**config.mk**
```make
export PLATFORM = asap7
export DESIGN_NAME = uart_rx_fifo
export DESIGN_NICKNAME = d
export VERILOG_FILES = /design/src/rtl/uart_rx_fifo.sv
export SDC_FILE = /design/constraint.sdc
export NUM_CORES = 1
export LEC_CHECK = 0
export BUFFER_PORTS_ARGS = -buffer_cell BUFx2_ASAP7_75t_R
export CORE_UTILIZATION = 55
export CORNER = BC
export CTS_BUF_LIST = BUFx4_ASAP7_75t_R
export DETAILED_ROUTE_END_ITERATION = 7
export GPL_TIMING_DRIVEN = 0
export PLACE_DENSITY = 0.82
export SLEW_MARGIN = 20
export SYNTH_ARGS = -nofsm -noshare
export SYNTH_HDL_FRONTEND = slang
export SYNTH_SLANG_ARGS = --single-unit
```
**constraint.sdc**
```tcl
# times in ps, capacitances in fF
create_clock -name clk -period 710 [get_ports clk]
set_input_delay 35.5 -clock clk [delete_from_list [all_inputs] [get_ports clk]]
set_output_delay 35.5 -clock clk [all_outputs]
set_load 1 [all_outputs]
```
**src/rtl/uart_rx_fifo.sv**
```systemverilog
// Show-ahead receive FIFO behind uart_rx with end-of-line counting and sticky overflow.
// Define UART_RX_FIFO_ECHO_EN to add a one-entry echo register toward uart_tx.
module uart_rx_fifo #(
  parameter int unsigned DEPTH    = 16,
  parameter int unsigned ADDR_W   = 4,
  parameter logic [7:0]  EOL_CHAR = 8'h0A
) (
  input  logic              clk,
  input  logic              rst_n,
  input  logic [7:0]        rdata,
  input  logic              rvld,
  input  logic              rd_en,
  output logic [7:0]        rd_data,
  output logic              empty,
  output logic              full,
  output logic [ADDR_W:0]   count,
  output logic [ADDR_W:0]   line_cnt,
  output logic              overflow,
  input  logic              ovf_clr,
  output logic [7:0]        echo_tdata,
  output logic              echo_tvld,
  input  logic              echo_trdy
);

  localparam logic [ADDR_W:0] FullCnt = (ADDR_W + 1)'(DEPTH);

  logic [7:0]        mem_q [DEPTH];
  logic [ADDR_W-1:0] wr_ptr_q, rd_ptr_q;
  logic [ADDR_W:0]   count_q, count_d;
  logic [ADDR_W:0]   line_cnt_q, line_cnt_d;
  logic              overflow_q, overflow_d;

  logic push, pop, drop, push_eol, pop_eol;

  assign empty = (count_q == '0);
  assign full  = (count_q == FullCnt);

  // A pop frees a slot on the same edge, so a full FIFO still accepts a byte.
  assign pop      = rd_en && !empty;
  assign push     = rvld && (!full || pop);
  assign drop     = rvld && full && !pop;
  assign push_eol = push && (rdata == EOL_CHAR);
  assign pop_eol  = pop && (mem_q[rd_ptr_q] == EOL_CHAR);

  always_comb begin
    count_d = count_q;
    unique case ({push, pop})
      2'b10:   count_d = count_q + 1'b1;
      2'b01:   count_d = count_q - 1'b1;
      default: count_d = count_q;
    endcase

    line_cnt_d = line_cnt_q;
    unique case ({push_eol, pop_eol})
      2'b10:   line_cnt_d = line_cnt_q + 1'b1;
      2'b01:   line_cnt_d = line_cnt_q - 1'b1;
      default: line_cnt_d = line_cnt_q;
    endcase

    overflow_d = overflow_q;
    if (drop) begin
      overflow_d = 1'b1;
    end else if (ovf_clr) begin
      overflow_d = 1'b0;
    end
  end

  always_ff @(posedge clk or negedge rst_n) begin
    if (!rst_n) begin
      wr_ptr_q   <= '0;
      rd_ptr_q   <= '0;
      count_q    <= '0;
      line_cnt_q <= '0;
      overflow_q <= 1'b0;
    end else begin
      if (push) wr_ptr_q <= wr_ptr_q + 1'b1;
      if (pop)  rd_ptr_q <= rd_ptr_q + 1'b1;
      count_q    <= count_d;
      line_cnt_q <= line_cnt_d;
      overflow_q <= overflow_d;
    end
  end

  // Storage needs no reset; occupancy is tracked by count_q.
  always_ff @(posedge clk) begin
    if (push) mem_q[wr_ptr_q] <= rdata;
  end

  assign rd_data  = empty ? 8'h00 : mem_q[rd_ptr_q];
  assign count    = count_q;
  assign line_cnt = line_cnt_q;
  assign overflow = overflow_q;

`ifdef UART_RX_FIFO_ECHO_EN
  logic [7:0] echo_tdata_q;
  logic       echo_tvld_q;

  always_ff @(posedge clk or negedge rst_n) begin
    if (!rst_n) begin
      echo_tvld_q  <= 1'b0;
      echo_tdata_q <= 8'h00;
    end else if (push && (!echo_tvld_q || echo_trdy)) begin
      echo_tvld_q  <= 1'b1;
      echo_tdata_q <= rdata;
    end else if (echo_tvld_q && echo_trdy) begin
      echo_tvld_q  <= 1'b0;
    end
  end

  assign echo_tvld  = echo_tvld_q;
  assign echo_tdata = echo_tdata_q;
`else
  logic unused_echo_trdy;
  assign unused_echo_trdy = echo_trdy;
  assign echo_tvld        = 1'b0;
  assign echo_tdata       = 8'h00;
`endif

endmodule

```
; ---- Yosys cells after proc, flatten, opt, wreduce, memory -nomap -nowiden
; Memories as Yosys holds them, arrays and structs flattened.
; Cells that the tools add are included.
[op_classes]
n_reduce_logical = 14
add_sub_neg = 6
mux = 7
eq_ne = 7
[op_table]
columns = operator, count
row1 = $pmux W5 S2, 2
row2 = $eq A8 B4 Y1 const B, 2
row3 = $add A5 B1 Y5 const B, 2
row4 = $sub A5 B1 Y5 const B, 2
row5 = $add A4 B1 Y4 const B, 2
row6 = $mux W8, 1
row7 = $logic_and A1 B1 Y1, 6
row8 = $reduce_bool A2 Y1, 3
row9 = $eq A5 B5 Y1 const B, 1
row10 = $logic_not A5 Y1, 1
row11 = $eq A2 B1 Y1 const B, 2
row12 = $eq A2 B2 Y1 const B, 2
row13 = $mux W1, 4
row14 = $logic_not A1 Y1, 3
row15 = $logic_or A1 B1 Y1, 1
[word_totals]
elab_cells = 40
n_memories = 1
regBits = 19
mem_bits_rw = 128
[memory_table]
columns = memory, words, word_bits, rd, rd_clocked_by_memory_dff, write_ports, line_no
row1 = mem_q, 16, 8, 1, 0, 1, 27  ; logic [7:0] mem_q [DEPTH];

; ---- Logic depth before layout (Yosys ltp)
; Gate-level depths: netlist (run 1).
[depth]
ltp_word = 8
depth_mapped = 18
ltp_nobuf = 16

; ---- Worst setup path after synthesis (run 1)
; Ideal clock, no wire load.
[synth_path]
kind = reg-to-reg
start = reg rd_ptr_q[0]
end = reg line_cnt_q[3], in the netlist line_cnt[3]
t_arrival_ps = 392.4
stages_incl_launch_ff = 18
path_slack_ps = 302.5
setup_time_ps = 15.1
n_path_buf = 2
path_cell_list = DFFASRHQNx1 -> INVx2 -> BUFx3 -> BUFx3 -> NAND2x1 -> AO33x2 -> OA21x2 -> OR4x1 -> OR5x1 -> OR2x2 -> INVx1 -> FAx1 -> INVx1 -> FAx1 -> NAND2x1 -> AO21x1 -> OA211x2 -> AND5x1
[synth_via]
elab_chain_len = 5
word_cells_on_any_way = 7
[synth_lines]
columns = item, line_no
row1 = start: declaration, 28  ; logic [ADDR_W-1:0] wr_ptr_q, rd_ptr_q;
row2 = start signal: assignment, 77  ; if (pop) rd_ptr_q <= rd_ptr_q + 1'b1;
row3 = $mem_v2 Z16 W8 (*), -
row4 = $eq A8 B4 Y1 (*), 43  ; assign pop_eol = pop && (mem_q[rd_ptr_q] == EOL_CHAR);
row5 = $logic_and A1 B1 Y1 (*), 43
row6 = $eq A2 B1 Y1 / $eq A2 B2 Y1 (equally long branches), 54  ; unique case ({push_eol, pop_eol})
row7 = $pmux W5 S2 / $reduce_bool A2 Y1 (equally long branches), -
row8 = end signal: assignment, 79  ; line_cnt_q <= line_cnt_d;
row9 = end: declaration, 30  ; logic [ADDR_W:0] line_cnt_q, line_cnt_d;
; Mark *: on every way between the ends. The rest lies on a longest branch, timed or not.
; A chain may end at the register's enable or synchronous reset.

; ---- Final worst setup path (run 1)
; Same ends and word-level chain as after synthesis.

==> impl_metrics.toml, run 1 <==
[timing]
finalSetupTns_ps = 0
setup_viol = 0
maxSlewViolCount = 0
finClkSkew_ps = 6.03
min_period_over_period_pct = 63.8
tightest_slew_ps = 62.8
rsz0062_at_grt = "false"
fmax_mhz = 2210
max-slew-margin-rel_pct = 80.4
hold_ws_ps = 1.52
hold_viol = 0
period_minus_slack_ps = 453

[final_layout]
fillers = 1031
area_growth_pct = 9.52
drive_above_1_share_pct = 42.0
diodes = 0
final_core_util_pct = 61.9
nets = 945

[routing]
dr.pass1.iters = 4
dr.first_iter.drc_count = 187
finalWirelength_mm = 2.49
vias_per_cell = 7.61
drc = 0
antenna_left = 0
drt-wirelength-per-cell_um = 2.39
vias = 7926

[pwr]
combPwrFrac_pct = 52.4
total_power_uw = 1890
power_frac_seq_pct = 37.2
power_density_mw_per_mm2 = 15800
peakVddDrop_mv = 4.01
switching_share_pct = 37.3
switching_power_uw = 704
p_leak_uw = 0.0744
p_int_uw = 1180
power_frac_clock_pct = 10.4

[critical_path]
worstReg2RegStart = "rd_ptr_q[0]"
required_ps = 757
ff2ff_setup_slack_ps = 257
r2r_cells = 16
crit_fanout = 10
critical_path_class = "reg -> reg"
arrival_ps = 500
r2r-end = "line_cnt[3]"
start_kind = "register"
worst_setup_path_end_kind = "register"

[clock_tree]
clkLatencyLatePin_ps = 59
htreeDepth = 4
clock-root-buffer = "BUFx4"
numCtsBuffers = 17
clkSinkCount = 147
cts_setup_buffers = 0
cts.clk_slew.worst_paths_ps = 20
cts_resized = 0
cts.path.max_buffers = 2
cts_tree = "done"

[place]
gp_congestion = 0.662
portBuffers = 33
dp.final_hpwl_mm = 1.78

[global_route]
grt_pass1_wl_mm = 3.72
grt_overflow = 0
grt_use_total_pct = 11.6
grt_pass1_vias = 6894
grt_max_degree = 20

[hold_path]
hold_depth = 2
min_to = "mem_q[6][0]"
hold_start = "rdata[0]"
hold_path_class = "in -> reg"

[yosys]
async_flop_share_pct = 12.9
avgSynthCellArea_um2 = 0.130
synth_seq_cells = 147
ys_seq_area_share_pct = 40.7
yosys-top-cells-count = "190 x NAND2x1, 142 x OA21x2, 128 x DFFHQNx1"
yosysWarnings = 1
synth_top_area_share_pct = 34.1
synth_comb_area_leader = "simple AND/OR/NAND/NOR gates"
ys_top_cells_by_area = "DFFHQNx1 34%, NAND2x1 15%, OA21x2 13%, DFFASRHQNx1 6.6%, BUFx2 4.3%"
post-synth-top-area-cell = "DFFHQNx1"
synth_flop_cell = "DFFHQNx1"
synth_xor_area_share_pct = 1.76
ys_types = 38
yosysMostFrequentCell = "NAND2x1"
synthAdderAreaFrac_pct = 0.747
synth_compound_gate_area_share_pct = 23.9
synthesis.area_um2 = 109
syn_inst = 842
synth_simple_gate_area_share_pct = 25.4

[flow_run]
maxCapViolCount = 0

[status]
outcome = "finished clean"

[floorplan]
fp.dieH_um = 16.1
rows = 51
ios = 44
initial_core_util_pct = 56.5
dieWidth_um = 16.1
dieArea_um2 = 259
coreArea_um2 = 193
==> layer usage <==
| metal | global-route usage [%] | wire length [um] | up-vias |
|---|---|---|---|
| M1 | - | - | 2948 |
| M2 | 26.4 | 878 | 4310 |
| M3 | 23.3 | 1220 | 607 |
| M4 | 4.31 | 339 | 61 |
| M5 | 2.58 | 49 | 0 |
| M6 | 0 | 0 | 0 |
| M7 | 0 | 0 | - |
==> cell usage in the layout (no fill, tap or decap), types with 21 or more instances in the layout <==
cell type,count
OR3x1,26
DFFHQNx1,128
AO21x1,45
BUFx2,104
AND2x2,39
INVx1,43
OA21x2,142
OR2x2,21
NAND2x1,190
==> power by group through the flow <==
stage          combinational, uW  clock [uW]  sequential [uW]
2_1_floorplan                836           0              699
3_3_place_gp                 967           0              711
3_5_place_dp                 975           0              713
4_1_cts                      979         196              701
5_1_grt                     1020         204              709
6_report                     989         196              701
==> flip-flops by register name (all words and copies together), names as in the netlist <==
name,count
rd_ptr_q,4
wr_ptr_q,4
mem_q,128
count,5
overflow,1
line_cnt,5
==> critical path, stage by stage, from the launching register on <==
cell	delay [ps]
DFFASRHQNx1	58
BUFx6f	23
BUFx3	25
OA211x2	32
OA211x2	27
AO21x1	21
OR4x1	31
OR5x1	39
OR2x2	19
INVx1	15
FAx1	21
INVx1	16
FAx1	24
NAND2x1	19
AO21x1	16
OA211x2	19
AND5x1	30
==> cells by family after synthesis <==
kind of cell               count (synthesis)
adders and majority gates                  4
xor gates and xnor gates                  12
and+or+nand+nor                          309
buffers and inverters                    121
DFF                                      147
other                                      2
AOI/OAI and AO/OA                        247
==> per-stage QoR <==
stage | std cells | worst slack [ps] | cell area [um2]
2_1_floorplan | 868 | 302 | 110
3_3_place_gp | 1003 | 269 | 116
3_5_place_dp | 1003 | 267 | 116
4_1_cts | 1039 | 264 | 120
5_1_grt | 1042 | 250 | 120
6_report | 1042 | 257 | 120
==> worst max path at each step <==
stage / startpoint / endpoint / slack, ps / depth (start not counted)
after global placement: rd_ptr_q[0] / line_cnt[3] / 269 / 16
final: rd_ptr_q[0] / line_cnt[3] / 257 / 16
after floorplan: rd_ptr_q[0] / line_cnt[3] / 302 / 17
after global routing: rd_ptr_q[0] / line_cnt[3] / 250 / 16
after detailed placement: rd_ptr_q[0] / line_cnt[3] / 267 / 16
after CTS: rd_ptr_q[0] / line_cnt[3] / 264 / 16
==> final cells by class <==
class	count	area, um2	area share [%]
sequential	147	44.5	37.2
inverter	46	2.07	1.73
tie	28	1.22	1.02
clock inverter	13	1.44	1.21
clock buffer	19	1.94	1.62
timing repair buffer	40	2.92	2.44
multi-input combinational	572	56.7	47.4
buffer	75	5.92	4.94
tap	102	2.97	2.48
==> what timing repair did <==
action                                  4_1_cts  5_1_grt
endpoints found under the setup margin        0        0
endpoints found under the hold margin        20        8
hold buffers                                  4        3
No activity file was read; power rests on OpenSTA's default activity.
==> inputs of run 2 (changes only) <==
Settings changed: PLACE_DENSITY 0.82 to 0.85.
Clock period 710 ps to 400 ps, I/O delays scaled along.
==> run 2 against run 1 <==
The run now ends with negative setup slack unresolved. Total power rose by 82%. Wire length fell by 1.8%. Non-clock buffer count rose by 29. Combinational power rose by 84%. Die area did not move. Flip-flop and latch count did not move. Count of clock-buffer cells in the layout fell by 2. Sequential share of layout area fell by 1.0 points. Maximum frequency rose by 8.5%. First-iteration DRC count fell by 15%. Clock power rose by 92%. Largest cell class unchanged.
==> impl_metrics.toml, run 2 (synthesis results as in run 1) <==
[status]
outcome = "finished, violations left"
failed_checks = "negative setup slack"

[final_layout]
final_cell_mix = "190 x NAND2x1, 142 x OA21x2, 128 x DFFHQNx1"
design_area_um2 = 123
stdcell_count = 1071
diodes = 0
area_growth_pct = 12.6
nets = 974
final_common_cell = "NAND2x1"
fillers = 968
multi_input_area_um2 = 56.8
regArea_um2 = 44.5
largest_reg_flops = 128
drive_above_1_share_pct = 44.4
top_register = "mem_q"

[place]
postPlaceCellArea_um2 = 116
place_inst = 1003
dp.final_hpwl_mm = 1.70
gp_congestion = 0.617
portBuffers = 33
dp_slack_ps = -33.0

[global_route]
grt_overflow = 0
grt_max_degree = 20
grt_pass1_vias = 7195
grt_pass1_wl_mm = 3.77
grt_use_total_pct = 11.6

[clock_tree]
cts.path.max_buffers = 2
clock-root-buffer = "BUFx4"
htreeDepth = 4
cts_tree = "done"
cts.clk_slew.worst_paths_ps = 21
clkSinkCount = 147
numCtsBuffers = 17
clkLatencyLatePin_ps = 58

[pwr]
switching_power_uw = 1280
peakVddDrop_mv = 8.58
power_frac_clock_pct = 11.0
combPwrFrac_pct = 53.0
power_density_mw_per_mm2 = 27900
power_frac_seq_pct = 36.1
p_int_uw = 2160
switching_share_pct = 37.3
p_leak_uw = 0.0774

[routing]
dr.first_iter.drc_count = 159
wl_m4_um = 304
antenna_left = 0
wl_m2_um = 899
dr.pass1.iters = 4
finalWirelength_mm = 2.44
route.m3.wl_mm = 1.20
drc = 0
drt-wirelength-per-cell_um = 2.28
vias_per_cell = 7.42
vias = 7944

[timing]
setup_viol = 2
maxSlewViolCount = 0
fin_ws_ps = -17.2
min_period_over_period_pct = 104
max-slew-margin-rel_pct = 78.5
fmax_mhz = 2400
tightest_slew_ps = 68.8
finClkSkew_ps = 4.81
hold_viol = 0
rsz0062_at_grt = "true"
period_minus_slack_ps = 417

[critical_path]
crit_path_frequent_cell = "OR2x2"
critical_path_class = "reg -> reg"
critPathTopFamily = "simple AND/OR/NAND/NOR gates"
worst_setup_path_end_kind = "register"
arrival_ps = 460
critPathBufInv = 5
required_ps = 442
slowest_delay_ps = 59
start_kind = "register"
crit_fanout = 6
cpMaxStageDelayCell = "DFFASRHQNx1"
cp_cell_sequence = "BUFx6f, BUFx6f, OR2x2, OA211x2, AO21x2, OR3x1, NAND2x1, OR5x1, OR2x2, INVx2, FAx1, INVx1, FAx1, INVx1, NAND2x1, OR2x2, OA211x2, AND5x1"

[floorplan]
initial_core_util_pct = 56.5
coreArea_um2 = 193
rows = 51
fp.dieH_um = 16.1
dieArea_um2 = 259
ios = 44
dieWidth_um = 16.1

[hold_path]
hold_path_class = "in -> reg"

[flow_run]
maxCapViolCount = 0
## run 2: metal layers
| metal | global-route usage (%) | vias to the layer above | part of all wire (%) |
|---|---|---|---|
| M7 | 0 | - | 0 |
| M1 | - | 3006 | - |
| M2 | 26.7 | 4352 | 37 |
| M4 | 4.01 | 51 | 12 |
| M5 | 2.22 | 0 | 1.6 |
| M3 | 23.5 | 535 | 49 |
| M6 | 0 | 0 | 0 |
## run 2: worst register-to-register path, stage by stage (launching register included)
cell and delay [ps]:
DFFASRHQNx1 59, BUFx6f 25, BUFx6f 18, OR2x2 16, OA211x2 26, AO21x2 22, OR3x1 26, NAND2x1 11
OR5x1 20, OR2x2 17, INVx2 7, FAx1 19, INVx1 18, FAx1 30, INVx1 15, NAND2x1 13
OR2x2 17, OA211x2 19, AND5x1 26
## run 2: metrics by stage
stage	hold WS (ps)	utilization [%]	total power (uW)	TNS (ps)
final	8.32	63.7	3440	-20.9
after global routing	5.93	63.7	3530	-34.3
after CTS	1.01	63.6	3420	-14.9
after detailed placement	29.7	60.0	2990	-47.4
after global placement	29.7	60.0	2970	-42.3
after floorplan	3.10	-	2730	0
## run 2: path summary, 6_finish.rpt
kind / cells past startpoint / startpoint / slack [ps] / end
setup reg to reg: 18 / rd_ptr_q[0] / -17 / line_cnt[3]
setup / recovery: 18 / rd_ptr_q[0] / -17 / line_cnt[3]
hold reg to reg: 2 / mem_q[14][1] / 44 / mem_q[14][1]
min in group asynchronous: 5 / rst_n / 12 / wr_ptr_q[2]
hold / removal: 4 / rvld / 8 / overflow
max in group asynchronous: 5 / rst_n / 366 / line_cnt[1]
## run 2: timing repair
item	4_1_cts	5_1_grt
pin swaps	14	3
endpoints found under the setup margin	3	3
setup buffers	9	0
cloned	1	0
hold buffers	25	1
gates resized for setup	24	0
endpoints found under the hold margin	70	1
## run 2: cell type report
| type | instances | area share (%) |
|---|---|---|
| Multi-Input combinational cell | 572 | 46.1 |
| Clock inverter | 15 | 1.60 |
| Inverter | 46 | 1.69 |
| Clock buffer | 17 | 1.41 |
| Sequential cell | 147 | 36.2 |
| Timing Repair Buffer | 69 | 4.28 |
| Tie cell | 28 | 0.995 |
| Tap cell | 102 | 2.42 |
| Buffer | 75 | 5.27 |
## run 2: power groups by stage
stage | registers (uW) | clock network (uW) | logic, uW
after floorplan | 1240 | 0 | 1490
after global placement | 1260 | 0 | 1710
after detailed placement | 1260 | 0 | 1730
after CTS | 1240 | 375 | 1800
after global routing | 1250 | 390 | 1880
final | 1240 | 376 | 1820
